--- src/rtl/cache_ctrl_pkg.sv ---
// Shared types and defaults for the cache miss sequencing controller.
package cache_ctrl_pkg;

  typedef enum logic [2:0] {
    IDLE,
    WB,
    FETCH,
    FILL,
    DONE
  } state_t;

  typedef enum logic {
    OP_RD,
    OP_WR
  } op_t;

  localparam int DEFAULT_MEM_LATENCY = 20;
  localparam int DEFAULT_CNT_W       = 8;

endpackage

--- src/rtl/mem_latency_counter.sv ---
// Cycle counter for one main-memory access; flags the last cycle of the access.
module mem_latency_counter #(
  parameter int CNT_W = 8
) (
  input  logic             clk,
  input  logic             reset_n,
  input  logic             clear,
  input  logic             enable,
  input  logic [CNT_W-1:0] terminal,
  output logic             expired
);

  logic [CNT_W-1:0] count;

  always_ff @(posedge clk) begin
    if (!reset_n) begin
      count <= '0;
    end else if (clear) begin
      count <= '0;
    end else if (enable) begin
      count <= count + CNT_W'(1);
    end
  end

  assign expired = enable && (count == terminal);

endmodule

--- src/rtl/cache_miss_controller.sv ---
// Miss sequencer between the memory stage and memory_system: writeback, fetch, fill, done.
// Optional perf counters (hit/miss/writeback) are enabled with CACHE_MISS_CTRL_PERF_EN.
module cache_miss_controller
  import cache_ctrl_pkg::*;
#(
  parameter int ADDR_W      = 32,
  parameter int MEM_LATENCY = DEFAULT_MEM_LATENCY,
  parameter int CNT_W       = DEFAULT_CNT_W
) (
  input  logic              clk,
  input  logic              reset_n,
  input  logic              req_re,
  input  logic              req_we,
  input  logic [ADDR_W-1:0] req_addr,
  input  logic              hit,
  input  logic              miss,
  input  logic              dirty,
  input  logic [ADDR_W-1:0] victim_addr,
  output logic              stall,
  output logic              mem_req,
  output logic              mem_wr,
  output logic [ADDR_W-1:0] mem_addr,
  output logic              fill_wr_we,
  output logic              fill_rd_we,
  output logic              done
`ifdef CACHE_MISS_CTRL_PERF_EN
  ,
  output logic [31:0]       hit_count,
  output logic [31:0]       miss_count,
  output logic [31:0]       wb_count
`endif
);

  state_t            state;
  state_t            state_next;
  op_t               op_q;
  logic [ADDR_W-1:0] addr_q;
  logic [ADDR_W-1:0] victim_q;
  logic              req;
  logic              accept;
  logic              expired;
  logic              cnt_enable;
  logic              cnt_clear;

  assign req        = req_re | req_we;
  assign cnt_enable = (state == WB) || (state == FETCH);
  assign cnt_clear  = (state_next != state);

  mem_latency_counter #(
    .CNT_W(CNT_W)
  ) u_latency (
    .clk      (clk),
    .reset_n  (reset_n),
    .clear    (cnt_clear),
    .enable   (cnt_enable),
    .terminal (CNT_W'(MEM_LATENCY - 1)),
    .expired  (expired)
  );

  always_ff @(posedge clk) begin
    if (!reset_n) begin
      state <= IDLE;
    end else begin
      state <= state_next;
    end
  end

  // Requester inputs are only trusted in the accepting cycle; everything later uses these copies.
  always_ff @(posedge clk) begin
    if (!reset_n) begin
      addr_q   <= '0;
      victim_q <= '0;
      op_q     <= OP_RD;
    end else if (accept) begin
      addr_q   <= req_addr;
      victim_q <= victim_addr;
      op_q     <= req_we ? OP_WR : OP_RD;
    end
  end

  always_comb begin
    state_next = state;
    accept     = 1'b0;
    stall      = 1'b0;
    mem_req    = 1'b0;
    mem_wr     = 1'b0;
    mem_addr   = '0;
    fill_wr_we = 1'b0;
    fill_rd_we = 1'b0;
    done       = 1'b0;
    unique case (state)
      IDLE: begin
        // A simultaneous hit and miss is a miss; a clean hit is served by the cache alone.
        if (req && miss) begin
          accept     = 1'b1;
          stall      = 1'b1;
          state_next = dirty ? WB : FETCH;
        end else if (req && hit) begin
          state_next = IDLE;
        end
      end
      WB: begin
        stall    = 1'b1;
        mem_req  = 1'b1;
        mem_wr   = 1'b1;
        mem_addr = victim_q;
        if (expired) state_next = FETCH;
      end
      FETCH: begin
        stall    = 1'b1;
        mem_req  = 1'b1;
        mem_addr = addr_q;
        if (expired) state_next = FILL;
      end
      FILL: begin
        stall      = 1'b1;
        fill_wr_we = (op_q == OP_WR);
        fill_rd_we = (op_q == OP_RD);
        state_next = DONE;
      end
      DONE: begin
        done       = 1'b1;
        state_next = IDLE;
      end
      default: state_next = IDLE;
    endcase
  end

`ifdef CACHE_MISS_CTRL_PERF_EN
  // Saturating event counters; a hit seen in DONE is ignored because the cache is still settling.
  always_ff @(posedge clk) begin
    if (!reset_n) begin
      hit_count  <= '0;
      miss_count <= '0;
      wb_count   <= '0;
    end else begin
      if ((state == IDLE) && req && hit && !miss && (hit_count != '1))
        hit_count <= hit_count + 32'd1;
      if (accept && (miss_count != '1))
        miss_count <= miss_count + 32'd1;
      if (accept && dirty && (wb_count != '1))
        wb_count <= wb_count + 32'd1;
    end
  end
`endif

endmodule

--- config.mk ---
export PLATFORM = ihp-sg13g2
export DESIGN_NAME = cache_miss_controller
export DESIGN_NICKNAME = d
export VERILOG_FILES = /design/src/rtl/cache_ctrl_pkg.sv /design/src/rtl/mem_latency_counter.sv /design/src/rtl/cache_miss_controller.sv
export SDC_FILE = /design/constraint.sdc
export NUM_CORES = 1
export LEC_CHECK = 0
export BUFFER_PORTS_ARGS = -buffer_cell sg13g2_buf_4
export CAP_MARGIN = 15
export CORE_MARGIN = 25
export CORE_UTILIZATION = 48
export CTS_CLUSTER_DIAMETER = 150
export DETAILED_ROUTE_END_ITERATION = 16
export GPL_TIMING_DRIVEN = 0
export PLACE_DENSITY_LB_ADDON = 0.08
export SYNTH_ARGS = -nofsm -noshare
export SYNTH_HDL_FRONTEND = slang
export SYNTH_SLANG_ARGS = --single-unit
--- constraint.sdc ---
create_clock -name clk -period 1.3 [get_ports clk]
set_clock_uncertainty 0.2 [all_clocks]
set_input_delay 0.13 -clock clk [delete_from_list [all_inputs] [get_ports clk]]
set_output_delay 0.13 -clock clk [all_outputs]
set_load 0.005 [all_outputs]
# ---- Word level (Yosys, flattened, before mapping)
# Cells that the tools add are included.
# Widths: inputs -> output; s select.
dict set report classes {
  n_addsub 1
  eq_ne 6
  n_mux 16
  bitwise 3
  n_reduce_logical 8
}
# cell n
set ops {}
lappend ops {{$pmux 32 s2} 1}
lappend ops {{$mux 3} 4}
lappend ops {{$pmux 3 s4} 1}
lappend ops {{$add 8x1->8 const B} 1}
lappend ops {{$eq 8x5->1 const B} 1}
lappend ops {{$mux 1} 8}
lappend ops {{$eq 3x2->1 const B} 2}
lappend ops {{$reduce_or 2->1} 2}
lappend ops {{$eq 3x1->1 const B} 1}
lappend ops {{$eq 3x3->1 const B} 1}
lappend ops {{$logic_and 1x1->1} 3}
lappend ops {{$logic_not 3->1} 1}
lappend ops {{$ne 3x3->1} 1}
lappend ops {{$reduce_or 3->1} 1}
lappend ops {{$mux 2} 1}
lappend ops {{$not 1->1} 2}
lappend ops {{$pmux 1 s2} 1}
lappend ops {{$logic_or 1x1->1} 1}
lappend ops {{$or 1x1->1} 1}
dict set report word_totals {
  regBits 76
  input_bits 71
  out_inout_bits 38
}

# ---- Longest topological paths before layout
# Gate-level depths: netlist (run 1).
dict set report logic_depth {
  word_depth 7
  ltp_mapped 7
  depth_no_buf 5
}

# ---- Modules after synthesis
# Synthesis (run 1) repeated with hierarchy kept, for this count alone.
dict set report unflattened {
  hier_cells 479
  area_unflattened_um2 8035.9
}
# module n_inst cells_per_inst area_per_inst_um2
set by_module_without_submodules {}
lappend by_module_without_submodules {cache_miss_controller 1 429 7175.9}
lappend by_module_without_submodules {mem_latency_counter 1 50 860.0}

# ---- Least setup slack after synthesis (run 1)
# No wires, ideal clock.
dict set report synth_timing {
  path_kind {flip-flop to flip-flop}
  startpoint {reg state[1]}
  endpoint {reg u_latency.count[0]}
  setup_ps 116
  t_arrival_ps 894
  slack_ps 90
  stages_incl_launch_ff 6
  path_buffers 1
  synth_period_minus_slack_ps 1210
  path_cell_list {dfrbpq_1 > xnor2_1 > nor2_2 > a221oi_1 > buf_2 > and2_1}
}
dict set report synth_between {
  elab_chain_cells 7
}
# element line_no
set synth_lines {}
lappend synth_lines {{start, declared} cache_miss_controller.sv:34} ;# state_t state;
lappend synth_lines {{start signal, assigned} cache_miss_controller.sv:64} ;# state <= state_next;
lappend synth_lines {{$eq 3x1->1 / $eq 3x2->1 (equally long branches)} {cache_miss_controller.sv:46, cache_miss_controller.sv:91}}
lappend synth_lines {{$logic_or 1x1->1} cache_miss_controller.sv:46} ;# assign cnt_enable = (state == WB) || (state == FETCH);
lappend synth_lines {{$logic_and 1x1->1} mem_latency_counter.sv:25} ;# assign expired = enable && (count == terminal);
lappend synth_lines {{$mux 3, on equally long branches} {cache_miss_controller.sv:113, cache_miss_controller.sv:107}}
lappend synth_lines {{$pmux 3 s4} cache_miss_controller.sv:91} ;# unique case (state)
lappend synth_lines {{$ne 3x3->1} cache_miss_controller.sv:47} ;# assign cnt_clear = (state_next != state);
lappend synth_lines {{$reduce_or 2->1 (no line)} --}
lappend synth_lines {{end signal, assigned} mem_latency_counter.sv:21} ;# count <= count + CNT_W'(1);
lappend synth_lines {{end, declared} mem_latency_counter.sv:13} ;# logic [CNT_W-1:0] count;
# Parallel ways exist; a longest one is shown, timed or not.
# A chain may end at the register's enable or synchronous reset.

# ---- Final worst setup path (run 1)
dict set report layout_timing {
  startpoint {reg state[0]}
  endpoint {out mem_addr[18]}
}
dict set report layout_between {
  elab_chain_cells 2
}
# element line_no
set layout_lines {}
lappend layout_lines {{$eq 3x2->1 / $eq 3x1->1 (equally long branches)} cache_miss_controller.sv:91}
lappend layout_lines {{$pmux 32 s2 *} cache_miss_controller.sv:91}
lappend layout_lines {{end, declared} cache_miss_controller.sv:22} ;# output logic [ADDR_W-1:0] mem_addr,
# Every way passes the cells marked *; elsewhere a longest branch is shown, timed or not.

==> results of run 1 <==
## sequential cells by signal, indices dropped and copies added, names as in the netlist
| signal | flops |
|---|---|
| op_q | 1 |
| victim_q | 32 |
| addr_q | 32 |
| state | 3 |
| u_latency.count | 8 |
## worst max-delay path, delay by kind of cell (launching register included)
kind | cells | cell delay [ns]
compound gates | 1 | 0.10
buf+inv | 6 | 0.48
flops | 1 | 0.20
simple gates | 2 | 0.21
## logic make-up after synthesis
logic type / after synthesis
other cells: 1
xor+xnor: 9
mux: 1
compound gates: 101
flops: 76
simple gates: 172
buf+inv: 70
## path summary, 6_finish.rpt
| check | end | slack, ns | cells after the start |
|---|---|---|---|
| setup / recovery | mem_addr[18] | -0.37 | 9 |
| hold / removal | u_latency.count[7]$_SDFFE_PP0P_ | 0.04 | 5 |
| setup reg to reg | addr_q[31]$_SDFFE_PN0P_ | -0.32 | 14 |
| hold reg to reg | victim_q[10]$_SDFFE_PN0P_ | 0.12 | 2 |
## power breakdown
part	internal (mW)	switching (mW)
Sequential	3.33	0.0628
Combinational	0.855	0.549
Clock	0.938	0.711
## final cells by class
cell class	instances	share of cell area, %
tie cells	76	4.19
plain buffers	29	5.25
clock inverters	4	0.165
clock buffers	17	2.98
flip-flops and latches	76	28.3
inverters	39	1.78
repair buffers	245	33.3
multi-input cells	283	24.0
## synthesized netlist by cell type
| master | number | area, µm² |
|---|---|---|
| dfrbpq_1 | 76 | 3720 |
| nand2_1 | 70 | 508 |
| a21oi_1 | 66 | 599 |
| nand2b_1 | 65 | 590 |
| inv_1 | 39 | 212 |
| a22oi_1 | 34 | 369 |
| buf_1 | 15 | 109 |
| buf_2 | 15 | 136 |
| and2_1 | 12 | 109 |
| xor2_1 | 6 | 87.1 |
| nor4_1 | 5 | 54.4 |
| nor3_1 | 4 | 36.3 |
| nand3_1 | 3 | 27.2 |
| or2_1 | 3 | 27.2 |
| xnor2_1 | 3 | 43.5 |
| nand4_1 | 2 | 21.8 |
| nor2_2 | 2 | 21.8 |
| nor2b_1 | 2 | 18.1 |
| a221oi_1 | 1 | 14.5 |
| and3_1 | 1 | 12.7 |
| and4_1 | 1 | 14.5 |
| buf_8 | 1 | 23.6 |
| mux2_1 | 1 | 18.1 |
| nor2_1 | 1 | 7.26 |
| or3_1 | 1 | 12.7 |
| tiehi | 1 | 7.26 |
## routing by layer
layer / global-route usage [%] / vias up / routed length (µm)
Metal2: 25.1 / 2353 / 14900
Metal3: 12.8 / 403 / 9640
Metal1: - / 2082 / -
Metal4: 0.299 / 12 / 3230
Metal5: 0 / - / 69
## what timing repair did
action / 4_1_cts / 5_1_grt
hold buffers: 69 / 0
setup buffers: 30 / 16
endpoints found under the hold margin: 76 / 0
resized for setup: 110 / 200
endpoints found under the setup margin: 109 / 112
pin swaps: 29 / 106
## per-stage QoR
stage / utilization, % / instances / TNS [ns] / hold slack (ns) / instance area [µm²]
floorplan: - / 505 / 0 / 0.0165 / 7350
global placement: 64.1 / 612 / -6.43 / 0.0926 / 8900
detailed placement: 65.5 / 640 / -33.45 / 0.0970 / 9100
CTS: 83.9 / 757 / -17.73 / 0.0214 / 11700
global route: 94.7 / 769 / -28.07 / 0.0378 / 13200
finish: 94.7 / 769 / -21.48 / 0.0436 / 13200
==> flow_summary.yaml, run 1 <==
timing:
  rsz0062_at_grt: "true"
  slew_violations: 0
  fanout_violations: 1
  min_period_over_period_pct: 128
  setup_viol: 111
  period_needed_ns: 1.67
  max_freq_mhz: 600
  fin_ws_ns: -0.367
  maxSlewHeadroom_pct: 87.9
  hold_viol_final: 0
  worst_slew_pin_slew_ns: 0.305
placement:
  place.gp.congestion: 0.530
  port-buffer-count: 107
  pre_cts_ws_ns: -0.447
  hpwl_um: 12900
global_route:
  grt_pass1_wl_um: 29300
  overflow: 0
  grt_max_degree: 17
  grt_antenna_before_repair: 0
  grt_pass1_vias: 4178
  grtUsageTotal_pct: 9.19
synthesis:
  syn_inst: 430
  ys_warn_count: 1
  synthMuxAreaShare_pct: 0.267
  synth_simple_gate_area_share_pct: 21.5
  synth_comb_area_leader: "simple AND/OR/NAND/NOR gates"
  synth_compound_area_share_pct: 14.4
  synth_cell_type_count: 26
  syn_avg_cell_area_um2: 15.8
  seq_area_frac_synth_pct: 54.7
  netlist_area_mm2: 0.00680
  synth_xor_area_share_pct: 1.92
  ys_ff_latch: 76
critical_path:
  cp.arrival_ns: 1.34
  slowest_delay_ns: 0.20
  cp_max_fo: 6
  end_kind: "output pin"
  cp_slowest_cell: "dfrbpq_2"
  crit_start: "state[0]$_SDFF_PN0_"
  path_cells: "buf_8 -> nor2b_2 -> nand2_2 -> inv_4 -> buf_8 -> buf_1 -> a22oi_1 -> inv_1 -> buf_4"
  worst-endpoint-required_ns: 0.97
  rr_startpoint: "state[2]$_SDFF_PN0_"
  critPathKind: "register to output pin"
  crit_top_cell: "buf_8"
  critPathLaunchType: "register"
die:
  core_mm2: 0.0139
  dieArea_mm2: 0.0286
  die_y_um: 169
  nWellTaps: 0
  rows: 31
  start_util_pct: 49.0
  ioPinCount: 109
  die_width_um: 169
clock_tree:
  clk_pin_slew_ns: 0.04
  clock-sinks: 76
  clk_path_buf_depth: 2
  tritoncts: "built"
  clock_latency_ns: 0.34
  cts-root-buf: "buf_4"
  cts_max_level: 4
  cts_buffers: 17
cells_and_area:
  seq_area_mm2: 0.00373
  final_common_cell: "buf_4"
  multiInputGateArea_mm2: 0.00316
  area_delta_synth_final_pct: 93.4
  n_fill_cell: 231
  layout_common_cells: "90 x buf_4, 76 x tiehi, 73 x dfrbpq_1, 69 x dlygate4sd3_1, 64 x nand2b_1"
  diodes: 0
  nNetsFinal: 838
  drive_above_1_share_pct: 42.7
pwr:
  irDropWorstVdd_mv: 13.5
  p_leak_nw: 247
  power_density_mw_per_mm2: 490
  total_power_mw: 6.45
run_status:
  status: "finished, violations left"
  violations: "fanout limit, setup timing"
routing:
  drt-initial-drc-count: 463
  vias_per_cell: 6.31
  drt-pass1-iter-count: 4
  vias: 4850
  wl_um: 27800
  ant_nets: 0
  wl_per_cell_um: 36.2
  drcViolationCount: 0
hold_path:
  worstHoldStart: "req_re"
  hp-class: "input pin to register"
run:
  maxCapViolations: 0
Note: power is estimated with default switching activity, not from simulation.
==> run 2: changes to the inputs <==
Settings changed: CORE_MARGIN 25 to 35, REMOVE_ABC_BUFFERS set to 1.
==> flow_summary.yaml, run 2 (synthesis results as in run 1) <==
die:
  core_mm2: 0.0134
  die_y_um: 189
  dieArea_mm2: 0.0357
  rows: 30
  start_util_pct: 50.6
  nWellTaps: 0
  die_width_um: 189
  ioPinCount: 109
critical_path:
  worst-endpoint-required_ns: 0.97
  critPathLaunchType: "register"
  end_kind: "output pin"
  rrSetupSlack_ns: -0.10
  cp_max_fo: 8
  cp.arrival_ns: 1.31
  rr_startpoint: "state[0]$_SDFF_PN0_"
  r2r_end: "addr_q[2]$_SDFFE_PN0P_"
  reg2regPathDepth: 9
  critPathKind: "register to output pin"
cells_and_area:
  nNetsFinal: 819
  area_delta_synth_final_pct: 84.7
  final_common_cell: "buf_4"
  reg_top3: "addr_q x32, victim_q x32, u_latency.count x8"
  layout_common_cells: "98 x buf_4, 76 x tiehi, 73 x dfrbpq_1, 69 x dlygate4sd3_1, 65 x nand2b_1"
  drive_above_1_share_pct: 38.0
  final_area_mm2: 0.0126
  diodes: 0
timing:
  hold_viol_final: 0
  fanout_violations: 1
  fin_ws_ns: -0.337
  setup_viol: 92
  maxSlewHeadroom_pct: 90.7
  worst_slew_pin_slew_ns: 0.233
  max_freq_mhz: 611
  slew_violations: 0
  min_period_over_period_pct: 126
  period_needed_ns: 1.64
  rsz0062_at_grt: "true"
  fin_hold_ws_ns: 0.108
routing:
  drt-pass1-iter-count: 4
  vias: 4459
  ant_nets: 0
  wl_per_cell_um: 33.6
  wl_um: 25200
  drcViolationCount: 0
  drt-initial-drc-count: 280
  vias_per_cell: 5.95
global_route:
  grtUsageTotal_pct: 7.47
  grt_antenna_before_repair: 0
  grt_pass1_vias: 4123
  overflow: 0
  grt_max_degree: 17
  grt_pass1_wl_um: 30300
hold_path:
  hold_end: "addr_q[19]$_SDFFE_PN0P_"
  hp-class: "register to register"
  worstHoldStart: "addr_q[19]$_SDFFE_PN0P_"
  hold-path-cell-count: 2
placement:
  hpwl_um: 13200
  place.gp.congestion: 0.545
  placed_area_mm2: 0.00895
  port-buffer-count: 107
run_status:
  violations: "fanout limit, setup timing"
  status: "finished, violations left"
clock_tree:
  cts-root-buf: "buf_4"
  cts_max_level: 4
  clock_latency_ns: 0.33
  cts_buffers: 17
  clock-sinks: 76
  tritoncts: "built"
  clk_path_buf_depth: 2
  clk_pin_slew_ns: 0.04
run:
  maxCapViolations: 0
pwr:
  p_leak_nw: 235
  total_power_mw: 6.25
  irDropWorstVdd_mv: 10.5
  power_density_mw_per_mm2: 498
[run 2: cell types whose count changed in the layout (fill, tap and decap cells not counted), moves of 6 or more]
cell     delta
a21oi_1    +23
a21oi_2    -23
buf_1      -14
buf_2       +7
buf_4       +8
buf_8      -18
inv_2       -6
nand2_1    +11
nand2_2    -11
[run 2: worst max-delay path, stage by stage, from the launching register on]
cell,delay (ns)
dfrbpq_2,0.22
nor2b_2,0.15
nand2_2,0.10
inv_4,0.07
buf_16,0.09
buf_16,0.07
a22oi_1,0.10
inv_1,0.09
buf_8,0.09
[run 2: final cells by class]
type,count,area (µm²)
Sequential cell,76,3730
Multi-Input combinational cell,283,3010
Inverter,39,229
Timing Repair Buffer,255,4640
Fill cell,271,875
Clock buffer,17,392
Tie cell,76,552
Clock inverter,4,21.8
[run 2: per-layer routing]
metal   wire length, µm  track usage, %  up-vias
Metal5                0               0        -
Metal4             1780           0.313        0
Metal3             9680            10.5      231
Metal2            13800            20.0     2192
Metal1                -               -     2036
[run 2: worst max path at each step]
stage / end / slack (ns) / startpoint / depth (start not counted)
2_1_floorplan: state[1]$_SDFF_PN0_ / -0.91 / state[2]$_SDFF_PN0_ / 4
3_3_place_gp: state[1]$_SDFF_PN0_ / -1.54 / state[2]$_SDFF_PN0_ / 4
3_5_place_dp: victim_q[29]$_SDFFE_PN0P_ / -0.33 / state[0]$_SDFF_PN0_ / 8
4_1_cts: stall / -0.21 / state[0]$_SDFF_PN0_ / 7
5_1_grt: mem_addr[25] / -0.42 / state[0]$_SDFF_PN0_ / 8
6_report: mem_addr[25] / -0.34 / state[0]$_SDFF_PN0_ / 8
[run 2: stage by stage]
| stage | util (%) | cells | setup TNS [ns] | worst slack (ns) |
|---|---|---|---|---|
| final | 93.5 | 750 | -11.93 | -0.337 |
| after global routing | 93.5 | 750 | -19.72 | -0.421 |
| after global placement | 64.2 | 581 | -122.93 | -1.54 |
| after CTS | 84.0 | 748 | -10.88 | -0.211 |
| after floorplan | - | 474 | -58.58 | -0.909 |
| after detailed placement | 66.6 | 625 | -19.20 | -0.326 |
[run 2: power by group]
part           switching, mW  total (mW)  internal (mW)
Clock                  0.687        1.62          0.936
Combinational          0.464        1.23          0.767
Sequential            0.0652        3.40           3.33
Total                   1.22        6.25           5.04
[run 2: what timing repair did]
action                                 4_1_cts  5_1_grt
setup endpoints to repair                  106      113
hold buffers                                69        0
setup buffers                               41       13
gates resized for setup                     87      175
endpoints found under the hold margin       76        0
pin swaps                                   16       81
==> run 3: changes to the inputs <==
Settings changed: CORE_UTILIZATION 48 to 44, RECOVER_POWER set to 25, SETUP_SLACK_MARGIN set to 0.2.
==> flow_summary.yaml, run 3 (synthesis results as in run 1) <==
routing:
  vias_per_cell: 5.48
  vias: 4234
  wl_metal3_um: 7910
  wl_metal4_um: 1830
  drt-initial-drc-count: 220
  ant_nets: 0
  wl_um: 22300
  drt-pass1-iter-count: 5
  wl_metal2_um: 12600
  drcViolationCount: 0
  wl_per_cell_um: 28.9
timing:
  hold_viol_final: 0
  slew_violations: 0
  finalSetupTns_ns: -27.06
  setup_viol: 111
  max_freq_mhz: 610
  period_needed_ns: 1.64
  fanout_violations: 1
  rsz0062_at_grt: "true"
  worst_slew_pin_slew_ns: 0.260
  maxSlewHeadroom_pct: 89.6
  fin_ws_ns: -0.340
  fin_hold_ws_ns: 0.0994
  min_period_over_period_pct: 126
global_route:
  grt_max_degree: 17
  grt_pass1_wl_um: 29800
  grtUsageTotal_pct: 7.23
  overflow: 0
  grt_pass1_vias: 4063
  grt_antenna_before_repair: 0
clock_tree:
  clk_pin_slew_ns: 0.03
  cts_max_level: 4
  cts_buffers: 17
  cts-root-buf: "buf_4"
  clock_latency_ns: 0.34
  tritoncts: "built"
  clock-sinks: 76
  clk_path_buf_depth: 2
pwr:
  irDropWorstVdd_mv: 8.45
  power_density_mw_per_mm2: 483
  p_leak_nw: 298
critical_path:
  cp_slowest_cell: "dlygate4sd3_1"
  path_cells: "buf_4 -> dlygate4sd3_1 -> or2_1 -> and4_1 -> buf_1 -> buf_2 -> buf_8 -> buf_16 -> buf_16 -> buf_16 -> buf_16 -> buf_8 -> nand2_2 -> a21oi_2"
  critPathLaunchType: "input pin"
  critPathTopFamily: "buffers and inverters"
  end_kind: "register"
  critPathKind: "input pin to register"
  cp_max_fo: 8
  path_buf_inv: 10
  worst-endpoint-required_ns: 1.31
  cp.arrival_ns: 1.64
  crit_top_cell: "buf_16"
  rrSetupSlack_ns: -0.33
  slowest_delay_ns: 0.38
placement:
  pre_cts_ws_ns: -0.411
  hpwl_um: 13100
  dp.cells: 623
  place.gp.congestion: 0.530
  port-buffer-count: 107
cells_and_area:
  reg_top3: "addr_q x32, victim_q x32, u_latency.count x8"
  final_common_cell: "buf_4"
  layout_common_cells: "86 x buf_4, 76 x tiehi, 72 x dfrbpq_1, 69 x dlygate4sd3_1, 65 x nand2b_1"
  diodes: 0
  area_delta_synth_final_pct: 91.1
  drive_above_1_share_pct: 35.1
  stdcell_count: 772
  nNetsFinal: 841
die:
  die_width_um: 194
  core_mm2: 0.0150
  die_y_um: 194
  start_util_pct: 45.4
  ioPinCount: 109
  dieArea_mm2: 0.0378
  rows: 32
  nWellTaps: 0
run_status:
  status: "finished, violations left"
  violations: "fanout limit, setup timing"
hold_path:
  hp-class: "register to register"
run:
  maxCapViolations: 0
run 3: cell count changes in the layout (fill, tap and decap cells not counted), sizes merged:
cell / delta
buf: +22
run 3: timing repair:
action | CTS | global route
endpoints found under the hold margin | 76 | 0
pin swaps | 74 | 47
resized for setup | 199 | 75
setup endpoints to repair | 113 | 113
setup buffers | 46 | 13
hold buffers | 69 | 0
run 3: final timing paths:
check                                               start                   endpoint  cells past startpoint
worst max-delay path                               req_re    addr_q[31]$_SDFFE_PN0P_                     14
worst max register to register        state[2]$_SDFF_PN0_    addr_q[31]$_SDFFE_PN0P_                     13
worst min register to register  victim_q[15]$_SDFFE_PN0P_  victim_q[15]$_SDFFE_PN0P_                      2
worst min-delay path            victim_q[15]$_SDFFE_PN0P_  victim_q[15]$_SDFFE_PN0P_                      2
run 3: layout make-up:
cell class,count,area [µm²]
flip-flops and latches,76,3730
multi-input cells,283,2990
clock inverters,4,21.8
clock buffers,17,392
tie cells,76,552
inverters,39,218
repair buffers,277,5100
fillers,433,1970
run 3: stage by stage:
step	instance area, µm²	total power [mW]	util, %
after global routing	13000	6.47	86.8
after detailed placement	8940	3.97	59.7
after floorplan	7080	3.74	-
after global placement	8630	4.02	57.6
final	13000	6.29	86.8
after CTS	12300	6.08	82.2
run 3: worst min-delay path, delay by kind of cell (launching register included):
family	cells	cell delay, ns
simple gates	1	0.04
compound gates	1	0.05
flops	1	0.18
run 3: power breakdown:
part	switching, mW	internal (mW)
Sequential	0.0505	3.33
Combinational	0.455	0.853
Clock	0.656	0.937
Total	1.16	5.12
run 3: layer usage:
layer	track usage [%]	up-vias	share of wire, %
Metal5	0	-	0
Metal4	0.424	0	8.2
Metal3	9.23	196	35
Metal2	20.5	1953	56
Metal1	-	2085	-
